[src/rtl/data_mem_responder.sv]
// rtl/data_mem_responder.sv - data-port responder: word RAM, console byte FIFO, cycle counter
module data_mem_responder #(
    parameter int RAM_WORDS  = 64,
    parameter int FIFO_DEPTH = 8
) (
    input  logic        clk,
    input  logic        reset,
    input  logic        MemWrite,
    input  logic [31:0] ALUResult,
    input  logic [31:0] WriteData,
    output logic [31:0] ReadData,
    output logic [7:0]  tx_data,
    output logic        tx_valid,
    input  logic        tx_ready
);
    localparam int AW = $clog2(RAM_WORDS);
    localparam int FW = $clog2(FIFO_DEPTH);
    localparam int CW = FW + 1;

    logic [31:0]   ram [RAM_WORDS];
    logic [7:0]    storage [FIFO_DEPTH];
    logic [FW-1:0] rd_ptr;
    logic [FW-1:0] wr_ptr;
    logic [CW-1:0] count;
    logic          ovf;
    logic [31:0]   cycle;

    logic          unused_addr;
    logic          mmio;
    logic [1:0]    mreg;
    logic          ram_hit;
    logic [AW-1:0] ram_idx;
    logic          full;
    logic          empty;
    logic          pop;
    logic          push_req;
    logic          push_ok;
    logic          ovf_clr;
    logic          cycle_wr;

    // Word access only: the byte offset bits carry no meaning here.
    assign unused_addr = ^ALUResult[1:0];

    assign mmio     = ALUResult[31];
    assign mreg     = ALUResult[3:2];
    assign ram_hit  = !mmio && (ALUResult[30:AW+2] == '0);
    assign ram_idx  = ALUResult[AW+1:2];

    assign full     = (count == CW'(FIFO_DEPTH));
    assign empty    = (count == '0);
    assign tx_valid = !empty;
    assign tx_data  = storage[rd_ptr];
    assign pop      = tx_valid && tx_ready;

    // A full FIFO still takes a byte when the head leaves in the same cycle.
    assign push_req = MemWrite && mmio && (mreg == 2'd0);
    assign push_ok  = push_req && (!full || pop);
    assign ovf_clr  = MemWrite && mmio && (mreg == 2'd1) && WriteData[2];
    assign cycle_wr = MemWrite && mmio && (mreg == 2'd2);

    always_comb begin
        ReadData = '0;
        if (!mmio) begin
            if (ram_hit)
                ReadData = ram[ram_idx];
        end else begin
            case (mreg)
                2'd1:    ReadData = {29'b0, ovf, empty, full};
                2'd2:    ReadData = cycle;
                2'd3:    ReadData = 32'(count);
                default: ReadData = '0;
            endcase
        end
    end

    always_ff @(posedge clk) begin
        if (MemWrite && ram_hit)
            ram[ram_idx] <= WriteData;
    end

    always_ff @(posedge clk or negedge reset) begin
        if (!reset) begin
            rd_ptr <= '0;
            wr_ptr <= '0;
            count  <= '0;
            ovf    <= 1'b0;
            cycle  <= '0;
            for (int i = 0; i < FIFO_DEPTH; i++)
                storage[i] <= '0;
        end else begin
            if (push_ok) begin
                storage[wr_ptr] <= WriteData[7:0];
                wr_ptr          <= wr_ptr + 1'b1;
            end
            if (pop)
                rd_ptr <= rd_ptr + 1'b1;
            case ({push_ok, pop})
                2'b10:   count <= count + 1'b1;
                2'b01:   count <= count - 1'b1;
                default: count <= count;
            endcase
            // A dropped byte in the same cycle as a clear keeps the flag set.
            if (push_req && !push_ok)
                ovf <= 1'b1;
            else if (ovf_clr)
                ovf <= 1'b0;
            if (cycle_wr)
                cycle <= WriteData;
            else
                cycle <= cycle + 32'd1;
        end
    end
endmodule

[config.mk]
export PLATFORM = asap7
export DESIGN_NAME = data_mem_responder
export DESIGN_NICKNAME = d
export VERILOG_FILES = /design/src/rtl/data_mem_responder.sv
export SDC_FILE = /design/constraint.sdc
export NUM_CORES = 2
export LEC_CHECK = 0
export CAP_MARGIN = 15
export CORE_MARGIN = 3
export CORE_UTILIZATION = 37
export CORNER = WC
export DETAILED_ROUTE_END_ITERATION = 8
export DONT_BUFFER_PORTS = 1
export PLACE_DENSITY = 0.57
export SETUP_SLACK_MARGIN = 20.0
export SYNTH_ARGS = -nofsm -noshare
export SYNTH_HDL_FRONTEND = slang
export SYNTH_SLANG_ARGS = --single-unit
[constraint.sdc]
# times in ps, capacitances in fF
create_clock -name clk -period 1545 [get_ports clk]
set_input_delay 77.25 -clock clk [delete_from_list [all_inputs] [get_ports clk]]
set_output_delay 77.25 -clock clk [all_outputs]
set_load 1 [all_outputs]
## Word level (Yosys, flattened, before mapping)

Memories as Yosys holds them, arrays and structs flattened.
Cells that the tools add are included.
Widths: inputs -> output; s select.

| word-level totals | value |
|---|---|
| register bits | 107 |
| latch bits | 0 |
| bits in writable memories | 2,048 |
| bits in read-only memories | 0 |
| input port bits | 68 |
| memories | 1 |

| operators by class | value |
|---|---|
| $add $sub $neg | 5 |
| multiply operators | 0 |
| divide/modulo/power cells | 0 |
| order comparisons | 3 |
| equal/unequal tests | 6 |
| shifts and indexed selects | 0 |
| muxes and demuxes | 15 |
| bitwise gates (word level) | 2 |
| reductions and logical operators | 21 |

Memory list:

| memory | words | bits a word | read ports | clocked after Yosys merged registers in | write ports | line | source |
|---|---|---|---|---|---|---|---|
| ram | 64 | 32 | 1 | 0 | 1 | 20 | `logic [31:0] ram [RAM_WORDS];` |

Operators with widths:

| cell | count |
|---|---|
| $mux 32 | 3 |
| $pmux 32 s3 | 1 |
| $bwmux 64 | 1 |
| $add 32x1->32 const B | 1 |
| $bmux 8 s3 | 1 |
| $demux 8 s3 | 1 |
| $mux 8 | 3 |
| $logic_not 23->1 | 1 |
| $logic_and 1x1->1 | 11 |
| $ge 4x4->1 const B | 2 |
| $not 3->4 | 2 |
| $pmux 4 s2 | 1 |
| $add 3x1->3 const B | 2 |
| $eq 2x2->1 const B | 3 |
| $add 4x1->4 const B | 1 |
| $eq 2x1->1 const B | 2 |
| $eq 4x4->1 const B | 1 |
| $logic_not 1->1 | 4 |
| $logic_not 4->1 | 1 |
| $lt 4x1->1 const B | 1 |
| $mux 1 | 4 |
| $reduce_bool 2->1 | 2 |
| $sub 4x1->4 const B | 1 |
| $logic_not 2->1 | 1 |
| $logic_or 1x1->1 | 1 |

## Logic depth before layout (Yosys ltp)

| logic depth | value |
|---|---|
| word-level depth | 8 |
| depth in mapped cells | 12 |

## Least setup slack after synthesis

OpenSTA, ideal clock, no wires.

| timing path | value |
|---|---|
| path type | input to output |
| start | input ALUResult[3] |
| end | output ReadData[7] |
| arrival | 527.3 ps |
| data required time | 1,467.8 ps |
| slack | 940.4 ps |
| stages | 10 |
| cells stage by stage | BUFx3 > BUFx3 > BUFx3 > BUFx2 > NAND2x1 > OA211x2 > OR3x1 > OA211x2 > OA33x2 > AO31x2 |

| on the way | value |
|---|---|
| longest elaborated chain between the ends | 3 |
| elaborated cells between the ends (all ways) | 7 |

Ends and longest elaborated chain:

| item | line | source |
|---|---|---|
| start, declared | 9 | `input logic [31:0] ALUResult,` |
| $mem_v2 64x32 (tied with other cells) | -- |  |
| $mux 32 / $pmux 32 s3 (equally long branches) | 64, 67 |  |
| $mux 32 * | 63 | `if (!mmio) begin` |
| end, declared | 11 | `output logic [31:0] ReadData,` |

Every way passes the cells marked *; elsewhere a longest branch is shown, timed or not.

## Worst setup path after layout

| timing path | value |
|---|---|
| start | input ALUResult[3] |
| end | output ReadData[0] |

The elaborated chain is that of the path after synthesis.

==> flow_summary.yaml <==
synth:
  async_reset_ff_share_pct: 4.97
  netlist_instances: 11000
  synth_comb_area_leader: "compound AO/OA/AOI/OAI gates"
  yosys_most_used_dff: "DFFHQNx1"
  synth_compound_area_share_pct: 26.1
  syn_area_per_cell_sq_um: 0.130
  yosysSeqAreaShare_pct: 44.6
  synthAdderAreaFrac_pct: 0.0143
  ys_ff_latch: 2155
  yosys.area_share.xor_xnor_pct: 0.237
  synth.top_cells.by_area: "DFFHQNx1 (42%), AO21x1 (14%), NOR2x1 (13%)"
  synthDistinctLibCells: 51
  synth-simple-area-share_pct: 21.0
  synth_area_sq_mm: 0.00143
  synth_top_area_cell: "DFFHQNx1"
  synth_top_area_share_pct: 41.8
  synth_warnings: 1
layout:
  final_cells: 11200
  fill_cells: 17100
  drive_gt1_share_pct: 16.9
  syn2layout_area_growth_pct: 3.22
  nets: 10500
  diodes: 0
detailed_routing:
  dr.pass1.iters: 6
  drt-wirelength-per-cell_microns: 3.63
  drc: 0
  drtIter0Drc: 2487
  routed_wl_microns: 40600
  ant_nets: 0
  vias: 98800
  via_per_inst: 8.81
floorplan:
  die_area_sq_mm: 0.00465
  start_util_pct: 37.2
  fp.dieH_microns: 68.2
  io_pins: 109
  coreArea_sq_mm: 0.00384
  row_count: 229
  die-width_microns: 68.2
global_route:
  grt-ovfl-total: 0
  grt_usage_pct: 10.0
  grt_pass1_vias: 84700
  grt_pass1_wl_microns: 56400
  grt_max_degree: 269
sta:
  slew_headroom_pct: -59.3
  hold_viol_final: 0
  rsz0062_at_grt: "no"
  min_period_ps: 1470
  layout_setup_ws_ps: 75.4
  fin_skew_ps: 14.7
  fmax_ghz: 0.680
  worstMarginPinSlew_ps: 510
  min_period_over_period_pct: 95.1
  whs_ps: 12.8
  finalSetupViolCount: 0
  tns_ps: 0
  drv_slew: 336
placed_design:
  portBuffers: 0
  gp_congestion: 0.580
  dp_hpwl_microns: 22800
  pre_cts_slack_ps: 328
  dp_cells: 10900
power_and_ir_drop:
  powerDensity_mw_per_mm2: 1950
  p_leak_nw: 18200
  peakVddDrop_v: 0.00123
  p_total_mw: 2.88
status:
  outcome: "finished with violations"
  violations: "slew limit"
clocking:
  worstSkewPairLatency_ps: 155
  clkTransAtPathRegs_ps: 22
  cts_buffers: 119
  root_buffer: "BUFx16f"
  cts.sinks: 2155
  cts_tree: "built"
  cts_max_path_buffers: 3
  cts_max_level: 3
setup_path:
  endpoint_kind: "primary output"
  cp.arrival_ps: 1392
  cp-start-kind: "primary input"
  cp_max_fo: 125
  crit_type: "primary input to primary output"
  crit_required_ps: 1468
job:
  cap_violations: 0
hold_path:
  hold_class: "primary input to flip-flop"
cells in the final DEF (no fill, tap or decap), types with 12 or more instances in the layout:
cell / count
NOR2x1: 2085
AOI211x1: 13
OR4x1: 36
AO21x1: 2289
AND2x2: 211
TIEHIx1: 107
OA211x2: 598
AND3x1: 146
XNOR2x2: 16
OR2x2: 88
BUFx24: 150
BUFx10: 24
AO33x2: 14
DFFHQNx1: 2048
OAI21x1: 55
OR3x1: 320
BUFx6f: 33
INVx1: 662
DFFASRHQNx1: 107
INVx3: 16
AO32x1: 42
AOI21x1: 12
BUFx8: 38
OA22x2: 87
BUFx5: 44
OA222x2: 44
BUFx3: 37
OAI22x1: 156
BUFx4f: 29
AO221x1: 127
OA21x2: 137
BUFx2: 140
NAND2x1: 497
flip-flops by register name, indices dropped and copies added, names as in the netlist:
| register | cells |
|---|---|
| ram | 2048 |
| storage | 64 |
| ovf | 1 |
| wr_ptr | 3 |
| rd_ptr | 3 |
| count | 4 |
| cycle | 32 |
Yosys cell counts (all sizes together), types with 8 or more instances:
| library cell | n |
|---|---|
| OAI22 | 156 |
| AOI221 | 11 |
| OA222 | 44 |
| OR2 | 91 |
| DFFASRHQN | 107 |
| AO222 | 11 |
| XNOR2 | 17 |
| OAI21 | 55 |
| OA22 | 87 |
| OR5 | 8 |
| AND2 | 211 |
| OA211 | 598 |
| NAND2 | 498 |
| AO33 | 14 |
| AO32 | 42 |
| AND3 | 146 |
| OA21 | 137 |
| OR3 | 321 |
| AOI211 | 13 |
| AO221 | 127 |
| INV | 666 |
| NOR2 | 2085 |
| BUF | 1136 |
| DFFHQN | 2048 |
| OA31 | 8 |
| OR4 | 39 |
| AOI21 | 12 |
| AO21 | 2290 |
layout make-up:
type | instances | area, sq um | area share [%]
flip-flops and latches | 2155 | 638 | 43.2
repair buffers | 301 | 38.3 | 2.60
inverters | 666 | 29.5 | 2.00
clock inverters | 27 | 2.35 | 0.159
clock buffers | 197 | 66.6 | 4.51
well taps | 689 | 20.1 | 1.36
tie cells | 107 | 4.68 | 0.317
multi-input cells | 7063 | 677 | 45.8
worst max-delay path, stage by stage:
cell	delay, ps
BUFx24	51
BUFx24	69
BUFx24	98
BUFx24	61
BUFx24	70
NAND2x1	87
BUFx5	106
BUFx3	108
OAI22x1	41
OR3x1	52
AO32x1	73
OA21x2	62
OR4x1	78
power by group:
part	total (mW)	internal, mW	switching (mW)
clock network	1.23	0.758	0.467
registers	1.36	1.33	0.0220
logic	0.295	0.131	0.154
stage by stage:
step	util [%]	area, sq um
after floorplan	-	1430
after global routing	38.4	1480
after CTS	38.3	1470
after detailed placement	36.2	1390
after global placement	36.2	1390
final	38.4	1480
cells by family (layout without fill, tap and decap cells):
group	after synthesis	count (layout)
other	1	107
AND/OR/NAND/NOR	3412	3412
adder cells (fa/ha/maj)	1	1
AO/OA/AOI/OAI	3629	3629
XOR/XNOR	21	21
buffers and inverters	1802	1191
flip-flops	2155	2155
final timing paths:
check                                   start     endpoint  slack, ps  cells past startpoint
worst min-delay path            WriteData[17]  ram[59][17]         13                      3
worst max register to register       cycle[1]    cycle[31]        900                      7
worst min register to register    storage[12]  storage[12]        102                      2
worst max-delay path             ALUResult[3]  ReadData[0]         75                     13
min in group asynchronous               reset  storage[44]         31                      4
max in group asynchronous               reset    cycle[20]       1408                      4
routing by layer:
metal / GRT usage [%] / share of wire [%] / routed length (microns) / up-vias
M2: 23.7 / 39 / 15800 / 56500
M1: - / - / - / 35700
M4: 2.82 / 11 / 4650 / 388
M3: 20.7 / 48 / 19500 / 6181
M7: 0 / 0 / 0 / -
M5: 1.22 / 1.6 / 665 / 12
M6: 0 / 0.025 / 10 / 2
repair_timing:
action                                 in CTS  in global routing
endpoints found under the hold margin    2203                 14
setup endpoints to repair                   0                  2
hold buffers                              111                  1
setup buffers                               0                  0
Note: power is estimated with default switching activity, not from simulation.
